[src/rtl/fifo_ctrl_pkg.sv]
// fifo_ctrl_pkg
//   Shared types and constants for the FIFO write-side control blocks.
//   - arb_state_t : sequencer states of fifo_wr_arbiter
//   - DEF_WIDTH   : default data width, matches the async_fifo WIDTH
//   - DEF_DEPTH   : default FIFO depth, shared with the FIFO testbench
//   - idx_width() : width of an index able to address n entries (min 1)
package fifo_ctrl_pkg;

    localparam int DEF_WIDTH = 8;
    localparam int DEF_DEPTH = 16;

    typedef enum logic [1:0] {
        IDLE    = 2'd0,
        ISSUE   = 2'd1,
        WAIT    = 2'd2,
        BACKOFF = 2'd3
    } arb_state_t;

    function automatic int idx_width(input int n);
        return (n > 1) ? $clog2(n) : 1;
    endfunction

endpackage

[src/rtl/rr_arbiter.sv]
// rr_arbiter
//   Stateless rotate-priority selector. The requester at index ptr_i has the
//   highest priority, then ptr_i+1, ... wrapping modulo NREQ. The pointer
//   register itself lives in the parent.
//   Ports:
//     req_i     [NREQ]  : request vector
//     ptr_i     [IDX_W] : highest-priority index (must be < NREQ)
//     sel_oh_o  [NREQ]  : one-hot winner (all zero when no request)
//     sel_idx_o [IDX_W] : winner index (0 when no request)
//     any_o             : at least one request present
module rr_arbiter
    import fifo_ctrl_pkg::*;
#(
    parameter int NREQ  = 4,
    parameter int IDX_W = idx_width(NREQ)
)(
    input  logic [NREQ-1:0]  req_i,
    input  logic [IDX_W-1:0] ptr_i,
    output logic [NREQ-1:0]  sel_oh_o,
    output logic [IDX_W-1:0] sel_idx_o,
    output logic             any_o
);

    // One extra bit so ptr + offset never overflows before the wrap.
    localparam int            SW     = IDX_W + 1;
    localparam logic [SW-1:0] NREQ_W = SW'(NREQ);

    logic [SW-1:0]    sum;
    logic [IDX_W-1:0] pos;
    logic             found;

    always_comb begin
        sel_oh_o  = '0;
        sel_idx_o = '0;
        found     = 1'b0;
        sum       = '0;
        pos       = '0;
        for (int k = 0; k < NREQ; k++) begin
            sum = {1'b0, ptr_i} + SW'(k);
            if (sum >= NREQ_W) begin
                sum = sum - NREQ_W;
            end
            pos = sum[IDX_W-1:0];
            if (!found && req_i[pos]) begin
                sel_oh_o[pos] = 1'b1;
                sel_idx_o     = pos;
                found         = 1'b1;
            end
        end
    end

    assign any_o = |req_i;

endmodule

[src/rtl/fifo_wr_arbiter.sv]
// fifo_wr_arbiter
//   Round-robin arbiter and write sequencer sharing the write side of one
//   async_fifo between NREQ requesters. A winner's data is captured, written
//   with a single-cycle wr_en, and the FIFO's wr_ack/wr_err handshake is
//   awaited. Errors (wr_err or no response within TIMEOUT cycles) are retried
//   up to MAX_RETRY times before fail is reported. All outputs are registered.
//   Ports:
//     wr_clk_i        : clock
//     clear_i         : asynchronous active-high reset
//     req_i      [N]  : level requests, held until done/fail
//     req_data_i [N*W]: requester i data at [i*WIDTH +: WIDTH]
//     gnt_o      [N]  : one-hot pulse when data is captured and first written
//     done_o     [N]  : pulse when the write is acknowledged
//     fail_o     [N]  : pulse when retries are exhausted
//     fifo_din_o [W]  : FIFO din
//     fifo_wr_en_o    : FIFO wr_en, single-cycle pulse
//     fifo_full_i     : FIFO full
//     fifo_wr_ack_i   : FIFO wr_ack
//     fifo_wr_err_i   : FIFO wr_err
//     busy_o          : high in every state except IDLE
//
//   state   | meaning
//   --------+--------------------------------------------------------------
//   IDLE    | no transaction; arbitrate when a request is present and !full
//   ISSUE   | wr_en pulse on the FIFO; timeout counter loaded
//   WAIT    | waiting for wr_ack / wr_err / timeout
//   BACKOFF | error seen, retry pending; re-issue once the FIFO is not full
module fifo_wr_arbiter
    import fifo_ctrl_pkg::*;
#(
    parameter int NREQ      = 4,
    parameter int WIDTH     = DEF_WIDTH,
    parameter int TIMEOUT   = 4,
    parameter int MAX_RETRY = 3
)(
    input  logic                  wr_clk_i,
    input  logic                  clear_i,
    input  logic [NREQ-1:0]       req_i,
    input  logic [NREQ*WIDTH-1:0] req_data_i,
    output logic [NREQ-1:0]       gnt_o,
    output logic [NREQ-1:0]       done_o,
    output logic [NREQ-1:0]       fail_o,
    output logic [WIDTH-1:0]      fifo_din_o,
    output logic                  fifo_wr_en_o,
    input  logic                  fifo_full_i,
    input  logic                  fifo_wr_ack_i,
    input  logic                  fifo_wr_err_i,
    output logic                  busy_o
);

    localparam int IDX_W = idx_width(NREQ);
    localparam int CNT_W = $clog2(TIMEOUT + 1);
    localparam int RTY_W = 3;

    localparam logic [IDX_W-1:0] LAST_IDX  = IDX_W'(NREQ - 1);
    localparam logic [CNT_W-1:0] CNT_LOAD  = CNT_W'(TIMEOUT);
    localparam logic [RTY_W-1:0] RTY_LIMIT = RTY_W'(MAX_RETRY);

    arb_state_t       state_q, state_d;
    logic [IDX_W-1:0] sel_q,   sel_d;
    logic [IDX_W-1:0] ptr_q,   ptr_d;
    logic [CNT_W-1:0] cnt_q,   cnt_d;
    logic [RTY_W-1:0] rty_q,   rty_d;
    logic [NREQ-1:0]  gnt_q,   gnt_d;
    logic [NREQ-1:0]  done_q,  done_d;
    logic [NREQ-1:0]  fail_q,  fail_d;
    logic [WIDTH-1:0] din_q,   din_d;
    logic             wr_en_q, wr_en_d;
    logic             busy_q,  busy_d;

    logic [NREQ-1:0]  arb_oh;
    logic [IDX_W-1:0] arb_idx;
    logic             arb_any;
    logic [IDX_W-1:0] ptr_after_sel;
    logic             wait_error;

    rr_arbiter #(
        .NREQ  (NREQ),
        .IDX_W (IDX_W)
    ) u_rr_arbiter (
        .req_i     (req_i),
        .ptr_i     (ptr_q),
        .sel_oh_o  (arb_oh),
        .sel_idx_o (arb_idx),
        .any_o     (arb_any)
    );

    // The finished requester drops to lowest priority.
    assign ptr_after_sel = (sel_q == LAST_IDX) ? '0 : sel_q + 1'b1;

    // The counter holds TIMEOUT in the first WAIT cycle, so reaching 1 here
    // means the decrement to 0 happens in the TIMEOUT-th WAIT cycle.
    assign wait_error = fifo_wr_err_i || (cnt_q == CNT_W'(1));

    always_comb begin
        state_d = state_q;
        sel_d   = sel_q;
        ptr_d   = ptr_q;
        cnt_d   = cnt_q;
        rty_d   = rty_q;
        din_d   = din_q;
        gnt_d   = '0;
        done_d  = '0;
        fail_d  = '0;
        wr_en_d = 1'b0;

        unique case (state_q)
            IDLE: begin
                if (arb_any && !fifo_full_i) begin
                    sel_d   = arb_idx;
                    din_d   = req_data_i[arb_idx*WIDTH +: WIDTH];
                    gnt_d   = arb_oh;
                    wr_en_d = 1'b1;
                    state_d = ISSUE;
                end
            end

            ISSUE: begin
                cnt_d   = CNT_LOAD;
                state_d = WAIT;
            end

            WAIT: begin
                cnt_d = cnt_q - 1'b1;
                if (fifo_wr_ack_i) begin
                    done_d[sel_q] = 1'b1;
                    ptr_d         = ptr_after_sel;
                    rty_d         = '0;
                    state_d       = IDLE;
                end else if (wait_error) begin
                    if (rty_q < RTY_LIMIT) begin
                        rty_d   = rty_q + 1'b1;
                        state_d = BACKOFF;
                    end else begin
                        fail_d[sel_q] = 1'b1;
                        ptr_d         = ptr_after_sel;
                        rty_d         = '0;
                        state_d       = IDLE;
                    end
                end
            end

            BACKOFF: begin
                // Retry reuses the captured data in din_q; no new grant.
                if (!fifo_full_i) begin
                    wr_en_d = 1'b1;
                    state_d = ISSUE;
                end
            end

            default: begin
                state_d = IDLE;
            end
        endcase

        busy_d = (state_d != IDLE);
    end

    always_ff @(posedge wr_clk_i or posedge clear_i) begin
        if (clear_i) begin
            state_q <= IDLE;
            sel_q   <= '0;
            ptr_q   <= '0;
            cnt_q   <= '0;
            rty_q   <= '0;
            din_q   <= '0;
            gnt_q   <= '0;
            done_q  <= '0;
            fail_q  <= '0;
            wr_en_q <= 1'b0;
            busy_q  <= 1'b0;
        end else begin
            state_q <= state_d;
            sel_q   <= sel_d;
            ptr_q   <= ptr_d;
            cnt_q   <= cnt_d;
            rty_q   <= rty_d;
            din_q   <= din_d;
            gnt_q   <= gnt_d;
            done_q  <= done_d;
            fail_q  <= fail_d;
            wr_en_q <= wr_en_d;
            busy_q  <= busy_d;
        end
    end

    assign gnt_o        = gnt_q;
    assign done_o       = done_q;
    assign fail_o       = fail_q;
    assign fifo_din_o   = din_q;
    assign fifo_wr_en_o = wr_en_q;
    assign busy_o       = busy_q;

endmodule
[config.mk]
export PLATFORM = ihp-sg13g2
export DESIGN_NAME = fifo_wr_arbiter
export DESIGN_NICKNAME = d
export VERILOG_FILES = /design/src/rtl/fifo_ctrl_pkg.sv /design/src/rtl/rr_arbiter.sv /design/src/rtl/fifo_wr_arbiter.sv
export SDC_FILE = /design/constraint.sdc
export NUM_CORES = 1
export LEC_CHECK = 0
export ABC_AREA = 1
export BUFFER_PORTS_ARGS = -buffer_cell sg13g2_buf_2
export CORE_MARGIN = 35
export CORE_UTILIZATION = 45
export CTS_BUF_LIST = sg13g2_buf_8
export DETAILED_ROUTE_END_ITERATION = 10
export PLACE_DENSITY_LB_ADDON = 0.12
export SLEW_MARGIN = 0
export SYNTH_ARGS = -nofsm -noshare
export SYNTH_HDL_FRONTEND = slang
export SYNTH_SLANG_ARGS = --single-unit
[constraint.sdc]
create_clock -name wr_clk_i -period 3.28 [get_ports wr_clk_i]
set_clock_uncertainty 0.1 [all_clocks]
set_input_delay 0.984 -clock wr_clk_i [delete_from_list [all_inputs] [get_ports wr_clk_i]]
set_output_delay 0.984 -clock wr_clk_i [all_outputs]
set_load 0.01 [all_outputs]
## Word level (Yosys, flattened, before mapping)

Cells that the tools add are included.
Widths: inputs -> output; s select.

| cells by class | value |
|---|---|
| $add $sub $neg | 10 |
| $lt $le $gt $ge | 15 |
| eq/ne operators | 6 |
| shift operators | 1 |
| muxes and demuxes | 58 |
| bitwise operators | 3 |
| reduce and logical (&&, ||, !) cells | 22 |

Operator list:

| operator | count |
|---|---|
| $mux 4 | 12 |
| $mux 2 | 17 |
| $shiftx 32x6->8 | 1 |
| $lt 2x3->1 const B | 5 |
| $mux 1 | 14 |
| $or 4x4->4 | 3 |
| $demux 1 s2 | 5 |
| $ge 2x1->1 const B | 5 |
| $ge 3x3->1 const B | 3 |
| $logic_and 1x1->1 | 9 |
| $mux 3 | 3 |
| $bmux 1 s2 | 4 |
| $pmux 2 s4 | 1 |
| $sub 2x1->2 const B | 4 |
| $add 2x2->3 const B | 2 |
| $eq 2x2->1 const B | 3 |
| $pmux 3 s2 | 1 |
| $reduce_bool 2->1 | 3 |
| $logic_not 1->1 | 4 |
| $reduce_and 2->1 | 2 |
| $reduce_or 4->1 | 1 |
| $add 2x1->3 const B | 1 |
| $add 3x1->3 const B | 1 |
| $eq 3x1->1 const B | 1 |
| other kinds (10) | 10 |

| storage, ports and cells | value |
|---|---|
| flip-flop bits (word level) | 34 |
| input port bits | 41 |
| output and inout port bits | 22 |
| logic and storage cells | 126 |

## Depth between registers and ports, before layout

Gate-level depths: netlist (run 1).

| logic depth | value |
|---|---|
| word-level depth | 16 |
| mapped depth | 15 |
| depth with buffers taken out | 15 |

## Cells and area by module

From an unflattened synthesis (run 1), not the netlist that was laid out.

| unflattened totals | value |
|---|---|
| cells, all modules | 261 |
| area, all modules | 3762.9 µm² |

By module, submodules not included:

| module | instances | cells each | area each (µm²) | seq. area each (µm²) |
|---|---|---|---|---|
| fifo_wr_arbiter | 1 | 187 | 3115.2 | 1616.6 |
| rr_arbiter | 1 | 74 | 647.7 | 0.0 |

## Worst setup path before layout (run 1)

No wires, ideal clock.

| timing | value |
|---|---|
| path kind | input to register |
| start | input req_i[3] |
| end | register din_q[0] (netlist: fifo_din_o[0]) |
| library setup time | 0.125 ns |
| arrival time | 1.831 ns |
| required time | 3.055 ns |
| path slack | 1.224 ns |
| stages on the path | 11 |
| buffers on the path | 1 |
| cells stage by stage | nor2_1 -> nor2_2 -> nor2_1 -> nand2_1 -> nor3_2 -> nor2_2 -> nand2_2 -> buf_4 -> nand2b_1 -> nand3b_1 -> nand3_1 |

| between the ends | value |
|---|---|
| longest elaborated chain between the ends | 13 |
| elaborated cells between the ends (all ways) | 25 |
| classes of those cells | shift (1); mux (15); reduce/logical (9) |

Ends and longest elaborated chain:

| element | line | source |
|---|---|---|
| start: declaration | fifo_wr_arbiter.sv:38 | `input logic [NREQ-1:0] req_i,` |
| $bmux 1 s2 | rr_arbiter.sv:44 | `if (!found && req_i[pos]) begin` |
| $mux 1 (not written as such) | rr_arbiter.sv:44 |  |
| $mux 1 | rr_arbiter.sv:44 |  |
| $logic_not 1->1 | rr_arbiter.sv:44 |  |
| $logic_and 1x1->1 | rr_arbiter.sv:44 |  |
| $mux 1 | rr_arbiter.sv:44 |  |
| $logic_not 1->1 | rr_arbiter.sv:44 |  |
| $logic_and 1x1->1 | rr_arbiter.sv:44 |  |
| $mux 1 | rr_arbiter.sv:44 |  |
| $logic_not 1->1 | rr_arbiter.sv:44 |  |
| $logic_and 1x1->1 | rr_arbiter.sv:44 |  |
| $mux 2 | rr_arbiter.sv:44 |  |
| $shiftx 32x6->8 | fifo_wr_arbiter.sv:111 | `din_d = req_data_i[arb_idx*WIDTH +: WIDTH];` |
| end signal: assignment | fifo_wr_arbiter.sv:178 | `din_q <= din_d;` |
| end: declaration | fifo_wr_arbiter.sv:67 | `logic [WIDTH-1:0] din_q, din_d;` |

Parallel ways exist; a longest one is shown, timed or not. The select of a mux whose other input is x is not followed.
A chain may end at the register's enable or synchronous reset.

## Final worst setup path (run 1)

| timing | value |
|---|---|
| start | input req_i[0] |
| end | register din_q[4] (netlist: fifo_din_o[4]) |

Same word-level chain as after synthesis.

==> results of run 1 <==
==> layer usage <==
layer | wire, um | vias to the layer above | global-route usage | share of wire
Metal1 | - | 1008 | - | -
Metal2 | 3920 | 773 | 0.0932 | 0.50
Metal3 | 3880 | 15 | 0.0769 | 0.49
Metal4 | 61 | 5 | 0 | 0.0077
Metal5 | 30 | - | 0 | 0.0038
==> registers in the layout, indices dropped and copies added (netlist names) <==
name / cells
fifo_wr_en_o: 1
gnt_o: 4
fifo_din_o: 8
busy_o: 1
fail_o: 4
state_q: 2
rty_q: 2
done_o: 4
sel_q: 2
cnt_q: 3
ptr_q: 2
==> area by class of cell <==
class / count / share of cell area
flip-flops and latches: 33 / 0.371
multi-input cells: 184 / 0.375
clock buffers: 9 / 0.0488
clock inverters: 7 / 0.00875
inverters: 33 / 0.0434
repair buffers: 76 / 0.153
==> logic make-up after synthesis <==
kind of cell	after synthesis	share of synthesized area
compound gates	20	0.0521
buf+inv	38	0.0853
flops	33	0.455
simple gates	162	0.399
xor+xnor	2	0.00817
==> placed cells by master (no fill, tap or decap) <==
master,instances
a21oi_1,10
nand4_1,1
nor3_1,9
nor2_2,6
xor2_1,1
nor4_1,2
dfrbpq_1,33
nor2b_1,5
inv_1,37
inv_4,1
nor2_1,28
nor4_2,1
nand3b_1,10
a21o_1,1
nand2_2,9
xnor2_1,1
nor3_2,1
buf_8,9
inv_2,2
o21ai_1,9
nand3_1,25
buf_1,14
buf_2,62
nand2_1,49
nand2b_1,16
==> worst register-to-register path: stages (launching register included) <==
cell and delay, ps:
dfrbpq_1 260, buf_1 210, inv_4 60, nand2_1 80, nand2_2 80, nor2_1 100
nand2_1 110, nor3_2 100, nor2_2 100, nand2_2 90, buf_1 160, buf_1 170
nor2_1 60, nand3b_1 100, nand3_1 50
==> worst max-delay path by stage <==
stage	startpoint	end	depth (start not counted)
after floorplan	req_i[3]	fifo_din_o[0]	11
after global placement	req_i[3]	fifo_din_o[5]	13
after detailed placement	req_i[0]	fifo_din_o[5]	13
after CTS	req_i[0]	fifo_din_o[2]	13
after global routing	req_i[0]	fifo_din_o[4]	13
final	req_i[0]	fifo_din_o[4]	13
==> metrics by stage <==
| stage | std cells | cell area, sq um | hold WS (ps) | total power [mW] |
|---|---|---|---|---|
| 2_1_floorplan | 255 | 3550 | 162 | 1.46 |
| 3_3_place_gp | 326 | 4100 | 179 | 1.64 |
| 3_5_place_dp | 326 | 4100 | 185 | 1.64 |
| 4_1_cts | 342 | 4350 | 193 | 1.97 |
| 5_1_grt | 342 | 4350 | 213 | 2.09 |
| 6_report | 342 | 4350 | 193 | 1.94 |
==> power groups by stage <==
stage	registers [mW]	logic [mW]	clock network, mW
floorplan	0.816	0.648	0
global placement	0.814	0.822	0
detailed placement	0.817	0.823	0
CTS	0.813	0.827	0.325
global route	0.823	0.931	0.339
finish	0.811	0.814	0.319
==> summary.txt, run 1 <==
Layout
  – Register Area: 1620 sq um
  – Area taken by multi-input logic gates: 1630 sq um
  – Diode count: 0
  – Area Growth Syn to Fin: 22.5%
  – Final net count: 378
  – Fill cells: 428
  – Share of layout cells above drive strength 1: 0.266
  – Final core utilization: 0.589

Worst setup path
  – Crit path buffers/inverters: 3
  – R2R Path Start: ptr_q[0]
  – Slowest-stage cell, CP: nand2_2
  – CP arrival: 2260 ps
  – R2R depth: 14
  – CP Cell Sequence: buf_2, nand2_1, nand2_2, nand2_2, nand3_1, nor2_1, nor2_2, nand2_2, buf_1, buf_1, nor2_1, nand3b_1, nand3_1
  – Delay-heaviest family, CP: simple AND/OR/NAND/NOR gates
  – CP endpoint kind: flop
  – Crit path kind: input port to flop
  – Largest stage delay, worst path: 160 ps
  – R2R Path End: fifo_din_o[4]
  – Crit path max fanout: 8
  – Worst path required time: 3220 ps
  – Most used cell, CP: nand2_2
  – Worst setup SP type: input port
  – R2r setup slk: 1330 ps

Pwr
  – Switching portion of total power: 0.343
  – Combinational fraction of design power: 0.419
  – Sequential fraction of design power: 0.417
  – Clock power share: 0.164
  – VDD IR max: 3550 uV
  – LEAKAGE: 211 nW
  – P_int: 1.28 mW
  – Psw: 0.668 mW
  – Power Dens Cells: 447 nW/um^2

Clock network
  – Clock Latency Late Sink: 170 ps
  – Post-CTS setup buffers: 0
  – CTS tree: done
  – CTS clk-pin slew, worst paths: 30 ps
  – Root buffer cell: buf_8
  – Clk sinks: 33
  – Post-CTS Hold Fix Bufs: 0
  – Post-cts resize count: 0
  – Max clock buf depth: 2
  – CTS buffer count: 9
  – H-Tree Depth: 3

Drt
  – Post-DRT Antenna Nets: 0
  – Final wirelength: 7890 um
  – Routed len/inst: 23.1 um
  – Vias post-DR: 1801
  – DRC Markers: 0
  – Vias/cell: 5.27
  – DRT Pass-1 Iters: 4
  – Starting DRT DRC Count: 103

Yosys
  – Post-synth top area share: 0.455
  – Seq cells post-synth: 33
  – Synth cell types: 26
  – Prevailing post-synth register cell: dfrbpq_1
  – YS warnings: 1
  – Biggest area consumer among synthesized cells: dfrbpq_1
  – Top cells by count, synth: 49 x nand2_1, 33 x dfrbpq_1, 30 x inv_1
  – Post-synthesis sequential area ratio: 0.455
  – Syn Inst Count: 255
  – Syn Nets: 296
  – Most common cell in the netlist: nand2_1
  – Area contributors post-synth: dfrbpq_1 46%, nand2_1 10%, nand3_1 6.4%
  – Mean Syn Cell Area: 13.9 sq um
  – Post-synthesis instance area: 3550 sq um

Timing
  – Clock period minus worst slack: 2310 ps
  – Max-fanout violation count: 0
  – Slew margin rel.: 0.855
  – Hold Vio Cnt, Final: 0
  – Final slew viol count: 0
  – Fin Setup TNS: 0 ps
  – Setup violators final: 0
  – Final worst slack: 967 ps
  – F_max: 0.432 GHz
  – Least-Margin Pin Slew: 363 ps
  – RSZ-0062 raised after global routing: false
  – Final period util: 0.705

Die
  – Starting Density: 0.481
  – Full die area: 25200 sq um
  – N_taps: 0
  – Die width: 159 um
  – Die Ht: 159 um
  – IO Count: 63
  – Cell Rows: 22
  – Core area: 7380 sq um

Placed design
  – Post-detail-place hpwl: 6710 um
  – Gp weighted congestion: 0.542
  – Post-Place Setup Slack: 786 ps
  – IO buf count: 62

Status
  – Status: finished, final reports clean

Global route
  – First-pass GRT wire length: 12000 um
  – Initial antenna violation count: 0
  – Global Route Usage Sum: 0.0422
  – GRT Residual Overflow: 0
  – Vias in the first global route: 1893
  – Largest net degree at the start of global routing: 9

Min path
  – Min-delay src: sel_q[0]
  – Hold Path Class: flop to flop
  – Hold path cells: 1
  – WHS Endpoint: fail_o[0]

Flow run
  – Max cap viols: 0
Note: power is estimated with default switching activity, not from simulation.
==> run 2, diff against run 1 <==
==> constraint.sdc (replaced) <==
create_clock -name wr_clk_i -period 1.9 [get_ports wr_clk_i]
set_clock_uncertainty 0.1 [all_clocks]
set_input_delay 0.57 -clock wr_clk_i [delete_from_list [all_inputs] [get_ports wr_clk_i]]
set_output_delay 0.57 -clock wr_clk_i [all_outputs]
set_load 0.01 [all_outputs]
==> run 2 against run 1 <==
Compared with the run above:
- clock power is 74% higher
- hold slack got worse by 3.6 ps
- first-iteration DRC count shrank 13%
- flip-flop and latch count did not move
- sequential share of layout area fell by 0.71 points
- non-clock buffer count increased by 7
- wire length about the same
- combinational power is 89% higher
- die area did not move
- worst setup slack lost 760 ps
- design area rose by 2.0%
- critical path type unchanged
- largest power group unchanged
==> summary.txt, run 2 (synthesized netlist as in run 1, its figures left out) <==
Die
  – Die width: 159 um (unchanged)
  – IO Count: 63 (unchanged)
  – Starting Density: 0.481 (unchanged)
  – N_taps: 0 (unchanged)
  – Core area: 7380 sq um (unchanged)
  – Die Ht: 159 um (unchanged)
  – Cell Rows: 22 (unchanged)
  – Full die area: 25200 sq um (unchanged)

Layout
  – Share of layout cells above drive strength 1: 0.269 (was 0.266)
  – Max reg flops: 8 (unchanged)
  – Diode count: 0 (unchanged)
  – Area Growth Syn to Fin: 24.9% (was 22.5%)
  – Final net count: 385 (was 378)
  – Most common cell after layout, fill and taps aside: buf_2 (unchanged)
  – Final core utilization: 0.601 (was 0.589)
  – Most frequent cells in the layout: 63 x buf_2, 49 x nand2_1, 37 x inv_1 (was 62 x buf_2, 49 x nand2_1, 37 x inv_1)

Clock network
  – Max clock buf depth: 2 (unchanged)
  – Clock Latency Late Sink: 160 ps (was 170 ps)
  – Clk sinks: 33 (unchanged)
  – H-Tree Depth: 3 (unchanged)
  – CTS buffer count: 9 (unchanged)
  – CTS clk-pin slew, worst paths: 30 ps (about the same)
  – Post-CTS Hold Fix Bufs: 0 (unchanged)
  – Root buffer cell: buf_8 (unchanged)
  – Post-cts resize count: 0 (unchanged)
  – CTS tree: done (unchanged)
  – Post-CTS setup buffers: 0 (unchanged)

Timing
  – Clock period minus worst slack: 1690 ps
  – Final slew viol count: 0 (unchanged)
  – F_max: 0.591 GHz
  – Max-fanout violation count: 0 (unchanged)
  – Least-Margin Pin Slew: 319 ps (was 363 ps)
  – RSZ-0062 raised after global routing: false (unchanged)
  – Fin Setup TNS: 0 ps (unchanged)
  – Hold Vio Cnt, Final: 0 (unchanged)
  – Setup violators final: 0 (unchanged)
  – Final period util: 0.890
  – Slew margin rel.: 0.873 (was 0.855)

Placed design
  – IO buf count: 62 (unchanged)
  – Post-detail-place hpwl: 6630 um (was 6710 um)
  – Gp weighted congestion: 0.538 (was 0.542)

Drt
  – Vias/cell: 5.24 (was 5.27)
  – DRC Markers: 0 (unchanged)
  – Metal4 Routed Length: 28 um (was 61 um)
  – Post-DRT Antenna Nets: 0 (unchanged)
  – DRT Pass-1 Iters: 4 (unchanged)
  – Metal2 WL: 3820 um (was 3920 um)
  – Max layer used: Metal4 (was Metal5)
  – Metal3 WL: 4030 um (was 3880 um)
  – Routed len/inst: 22.6 um (was 23.1 um)
  – Final wirelength: 7880 um (was 7890 um)
  – Vias post-DR: 1829 (was 1801)
  – Starting DRT DRC Count: 90 (was 103)

Pwr
  – Combinational fraction of design power: 0.440 (was 0.419)
  – Psw: 1.17 mW (was 0.668 mW)
  – Power Dens Cells: 788 nW/um^2 (was 447 nW/um^2)
  – P_int: 2.33 mW (was 1.28 mW)
  – Switching portion of total power: 0.334 (was 0.343)
  – Clock power share: 0.158 (was 0.164)
  – VDD IR max: 8960 uV (was 3550 uV)
  – LEAKAGE: 205 nW (was 211 nW)
  – Sequential fraction of design power: 0.401 (was 0.417)

Worst setup path
  – CP endpoint kind: flop (unchanged)
  – Crit path kind: input port to flop (unchanged)
  – CP arrival: 1640 ps (was 2260 ps)
  – Worst setup SP type: input port (unchanged)
  – R2r setup slk: 320 ps (was 1330 ps)
  – Worst path required time: 1850 ps (was 3220 ps)
  – Crit path max fanout: 5 (was 8)

Global route
  – First-pass GRT wire length: 12000 um (about the same)
  – Vias in the first global route: 1935 (was 1893)
  – GRT Residual Overflow: 0 (unchanged)
  – Initial antenna violation count: 0 (unchanged)
  – Largest net degree at the start of global routing: 9 (unchanged)
  – Global Route Usage Sum: 0.0416 (was 0.0422)

Flow run
  – Max cap viols: 0 (unchanged)

Status
  – Status: finished, final reports clean (unchanged)

Min path
  – Hold Path Class: flop to flop (unchanged)
## run 2: cell types whose count changed in the layout (fill, tap and decap cells not counted), sizes merged
cell / delta
buf: +7
## run 2: worst paths after layout
path	start	to	cells after the start
worst max-delay path	req_i[0]	fifo_din_o[3]	14
max in group asynchronous	clear_i	sel_q[1]	4
worst min-delay path	sel_q[0]	done_o[0]	1
worst min register to register	sel_q[0]	done_o[0]	1
worst max register to register	ptr_q[0]	fifo_din_o[3]	14
min in group asynchronous	clear_i	rty_q[0]	2
## run 2: area by class of cell
cell class,count,area (sq um)
fill,438,2950
multi-input combinational,184,1630
sequential,33,1620
timing repair buffer,83,749
clock buffer,9,212
inverter,33,189
clock inverter,7,38.1
## run 2: per-stage QoR
step / instance area (sq um) / worst slack [ps] / total power, mW / instances / hold WS [ps]
CTS: 4440 / 212 / 3.53 / 349 / 189
finish: 4440 / 208 / 3.50 / 349 / 189
floorplan: 3550 / 258 / 2.53 / 255 / 162
detailed placement: 4190 / 37.1 / 2.97 / 333 / 184
global route: 4440 / 77.7 / 3.74 / 349 / 203
global placement: 4190 / 55.2 / 2.96 / 333 / 178
## run 2: power groups by stage
stage	clock network, mW	registers (mW)	logic, mW
2_1_floorplan	0	1.41	1.12
3_3_place_gp	0	1.41	1.55
3_5_place_dp	0	1.41	1.56
4_1_cts	0.564	1.40	1.56
5_1_grt	0.587	1.42	1.73
6_report	0.554	1.40	1.54
## run 2: metal layers
metal | track usage | up-vias
Metal2 | 0.0886 | 800
Metal3 | 0.0787 | 6
Metal5 | 0 | -
Metal1 | - | 1023
Metal4 | 0 | 0
## run 2: critical path, cell delays in order
cell     delay, ps
buf_2           70
nand2_1         30
nand2_1        110
nand2_2         70
nand2_2        100
nor2_1          80
nand2_1         70
nor2_1         110
nor2_2         100
inv_1          100
nand3_1        110
nand2_1         50
nand2_1         50
nand2_1         30
==> run 3, diff against run 2 <==
--- a/config.mk
+++ b/config.mk
@@ -5,7 +5,6 @@
 export SDC_FILE = /design/constraint.sdc
 export NUM_CORES = 1
 export LEC_CHECK = 0
-export ABC_AREA = 1
 export BUFFER_PORTS_ARGS = -buffer_cell sg13g2_buf_2
 export CORE_MARGIN = 35
 export CORE_UTILIZATION = 45
==> run 3 against run 2 <==
Compared with the run above:
- clock-buffer cell count is the same
- power shrank 21%
- non-clock buffer count grew 6
- clock power is essentially flat
- flip-flop and latch count is the same
- global-route usage grew 0.55 points
- design area grew 3.9%
- combinational power shrank 44%
- critical path depth shrank 8
- cell count grew 0.29%
==> summary.txt, run 3 <==
Status
  – Status: finished, final reports clean (unchanged)

Clock network
  – Post-CTS Hold Fix Bufs: 0 (unchanged)
  – Max clock buf depth: 2 (unchanged)
  – Clock Latency Late Sink: 170 ps (was 160 ps)
  – CTS clk-pin slew, worst paths: 30 ps (about the same)
  – CTS tree: done (unchanged)
  – Post-CTS setup buffers: 0 (unchanged)
  – Post-cts resize count: 0 (unchanged)
  – H-Tree Depth: 3 (unchanged)
  – Clk sinks: 33 (unchanged)
  – CTS buffer count: 9 (unchanged)
  – Root buffer cell: buf_8 (unchanged)

Worst setup path
  – Worst setup SP type: input port (unchanged)
  – Slowest-stage cell, CP: nor4_1 (was nand2_1)
  – CP Cell Sequence: buf_2, nor4_1, or2_1, buf_1, nand2_1, nand4_1 (was buf_2, nand2_1, nand2_1, nand2_2, nand2_2, nor2_1, nand2_1, nor2_1, nor2_2, inv_1, nand3_1, nand2_1, nand2_1, nand2_1)
  – CP arrival: 1520 ps (was 1640 ps)
  – Crit path kind: input port to flop (unchanged)
  – Worst path required time: 1840 ps (was 1850 ps)
  – Largest stage delay, worst path: 270 ps (was 110 ps)
  – CP endpoint kind: flop (unchanged)
  – Crit path max fanout: 8 (was 5)

Die
  – Die width: 162 um (was 159 um)
  – Core area: 7930 sq um (was 7380 sq um)
  – Starting Density: 0.477 (was 0.481)
  – N_taps: 0 (unchanged)
  – Cell Rows: 23 (was 22)
  – Full die area: 26200 sq um (was 25200 sq um)
  – Die Ht: 162 um (was 159 um)
  – IO Count: 63 (unchanged)

Layout
  – Most frequent cells in the layout: 62 x buf_2, 33 x dfrbpq_1, 32 x o21ai_1 (was 63 x buf_2, 49 x nand2_1, 37 x inv_1)
  – Final core utilization: 0.581 (was 0.601)
  – Max reg flops: 8 (unchanged)
  – Final instance area: 4610 sq um (was 4440 sq um)
  – Most common cell after layout, fill and taps aside: buf_2 (unchanged)
  – Share of layout cells above drive strength 1: 0.223 (was 0.269)
  – Final net count: 386 (was 385)
  – Area Growth Syn to Fin: 21.8% (was 24.9%)
  – Diode count: 0 (unchanged)

Flow run
  – Max cap viols: 0 (unchanged)

Pwr
  – VDD IR max: 3830 uV (was 8960 uV)
  – LEAKAGE: 225 nW (was 205 nW)
  – Final Power: 2.77 mW (was 3.50 mW)
  – Power Dens Cells: 601 nW/um^2 (was 788 nW/um^2)

Drt
  – Post-DRT Antenna Nets: 0 (unchanged)
  – Routed len/inst: 25.8 um (was 22.6 um)
  – Vias/cell: 5.93 (was 5.24)
  – Metal2 WL: 4800 um (was 3820 um)
  – DRT Pass-1 Iters: 4 (unchanged)
  – Metal3 WL: 4130 um (was 4030 um)
  – Metal4 Routed Length: 114 um (was 28 um)
  – Final wirelength: 9040 um (was 7880 um)
  – DRC Markers: 0 (unchanged)
  – Starting DRT DRC Count: 151 (was 90)
  – Vias post-DR: 2077 (was 1829)
  – Max layer used: Metal4 (unchanged)

Yosys
  – Area contributors post-synth: dfrbpq_1 43%, o21ai_1 7.7%, nand4_1 5.8% (was dfrbpq_1 46%, nand2_1 10%, nand3_1 6.4%)
  – Top cells by count, synth: 33 x dfrbpq_1, 32 x o21ai_1, 23 x nand3_1 (was 49 x nand2_1, 33 x dfrbpq_1, 30 x inv_1)
  – Mean Syn Cell Area: 14.6 sq um (was 13.9 sq um)
  – Prevailing post-synth register cell: dfrbpq_1 (unchanged)
  – Syn Nets: 300 (was 296)
  – Biggest area consumer among synthesized cells: dfrbpq_1 (unchanged)
  – Post-synthesis sequential area ratio: 0.427 (was 0.455)
  – Syn Inst Count: 259 (was 255)
  – Most common cell in the netlist: dfrbpq_1 (was nand2_1)
  – Synth cell types: 29 (was 26)
  – Seq cells post-synth: 33 (unchanged)
  – Post-synth top area share: 0.427 (was 0.455)
  – YS warnings: 1 (unchanged)
  – Post-synthesis instance area: 3780 sq um (was 3550 sq um)

Timing
  – Fin Setup TNS: 0 ps (unchanged)
  – Least-Margin Pin Slew: 317 ps (was 319 ps)
  – Clock period minus worst slack: 1580 ps (was 1690 ps)
  – Setup violators final: 0 (unchanged)
  – Max-fanout violation count: 0 (unchanged)
  – Hold Vio Cnt, Final: 0 (unchanged)
  – Slew margin rel.: 0.874 (was 0.873)
  – Final slew viol count: 0 (unchanged)
  – RSZ-0062 raised after global routing: false (unchanged)
  – F_max: 0.633 GHz (was 0.591 GHz)
  – Final period util: 0.832 (was 0.890)
  – Min Hold Slack: 191 ps (was 189 ps)

Global route
  – First-pass GRT wire length: 13800 um (was 12000 um)
  – GRT Residual Overflow: 0 (unchanged)
  – Initial antenna violation count: 0 (unchanged)
  – Largest net degree at the start of global routing: 9 (unchanged)
  – Vias in the first global route: 2146 (was 1935)
  – Global Route Usage Sum: 0.0471 (was 0.0416)

Placed design
  – Post-detail-place hpwl: 7450 um (was 6630 um)
  – Post-DP Area: 4360 sq um (was 4190 sq um)
  – IO buf count: 62 (unchanged)
  – Gp weighted congestion: 0.531 (was 0.538)

Min path
  – Hold Path Class: flop to flop (unchanged)
run 3: cell type report:
cell class                 count  area [sq um]
timing repair buffer          89           758
clock buffer                   9           212
inverter                      16          87.1
multi-input combinational    196          1900
clock inverter                 7          38.1
fill                         476          3320
sequential                    33          1620
run 3: critical path, delay by kind of cell:
| family | cells | cell delay [ps] |
|---|---|---|
| buffers and inverters | 2 | 290 |
| AND/OR/NAND/NOR | 4 | 660 |
run 3: final timing paths:
| check | startpoint | to | slack, ps | depth (start not counted) |
|---|---|---|---|---|
| setup reg to reg | ptr_q[1] | fifo_din_o[7] | 590 | 6 |
| min in group asynchronous | clear_i | fifo_din_o[3] | 750 | 3 |
| hold reg to reg | rty_q[1] | rty_q[1] | 190 | 1 |
| max in group asynchronous | clear_i | gnt_o[2] | 850 | 3 |
| setup / recovery | req_i[2] | fifo_din_o[1] | 320 | 6 |
| hold / removal | rty_q[1] | rty_q[1] | 190 | 1 |
run 3: logic make-up (layout without fill, tap and decap cells):
logic type / Yosys count / in the layout / share of synthesized area
buffers and inverters: 30 / 121 / 0.0714
AND/OR/NAND/NOR: 146 / 146 / 0.369
AO/OA/AOI/OAI: 47 / 47 / 0.117
multiplexers: 3 / 3 / 0.0149
flip-flops: 33 / 33 / 0.427
run 3: report_power, final:
part	total [mW]	internal, mW	switching [mW]
clock network	0.557	0.358	0.199
registers	1.35	1.25	0.0978
logic	0.869	0.362	0.507
run 3: layer usage:
metal,vias up,GRT usage
Metal1,1123,-
Metal2,922,0.114
Metal3,32,0.0779
Metal4,0,0
Metal5,-,0
run 3: through the flow:
| step | cells | setup WS (ps) |
|---|---|---|
| 2_1_floorplan | 259 | 365 |
| 3_3_place_gp | 334 | 195 |
| 3_5_place_dp | 334 | 148 |
| 4_1_cts | 350 | 324 |
| 5_1_grt | 350 | 246 |
| 6_report | 350 | 320 |
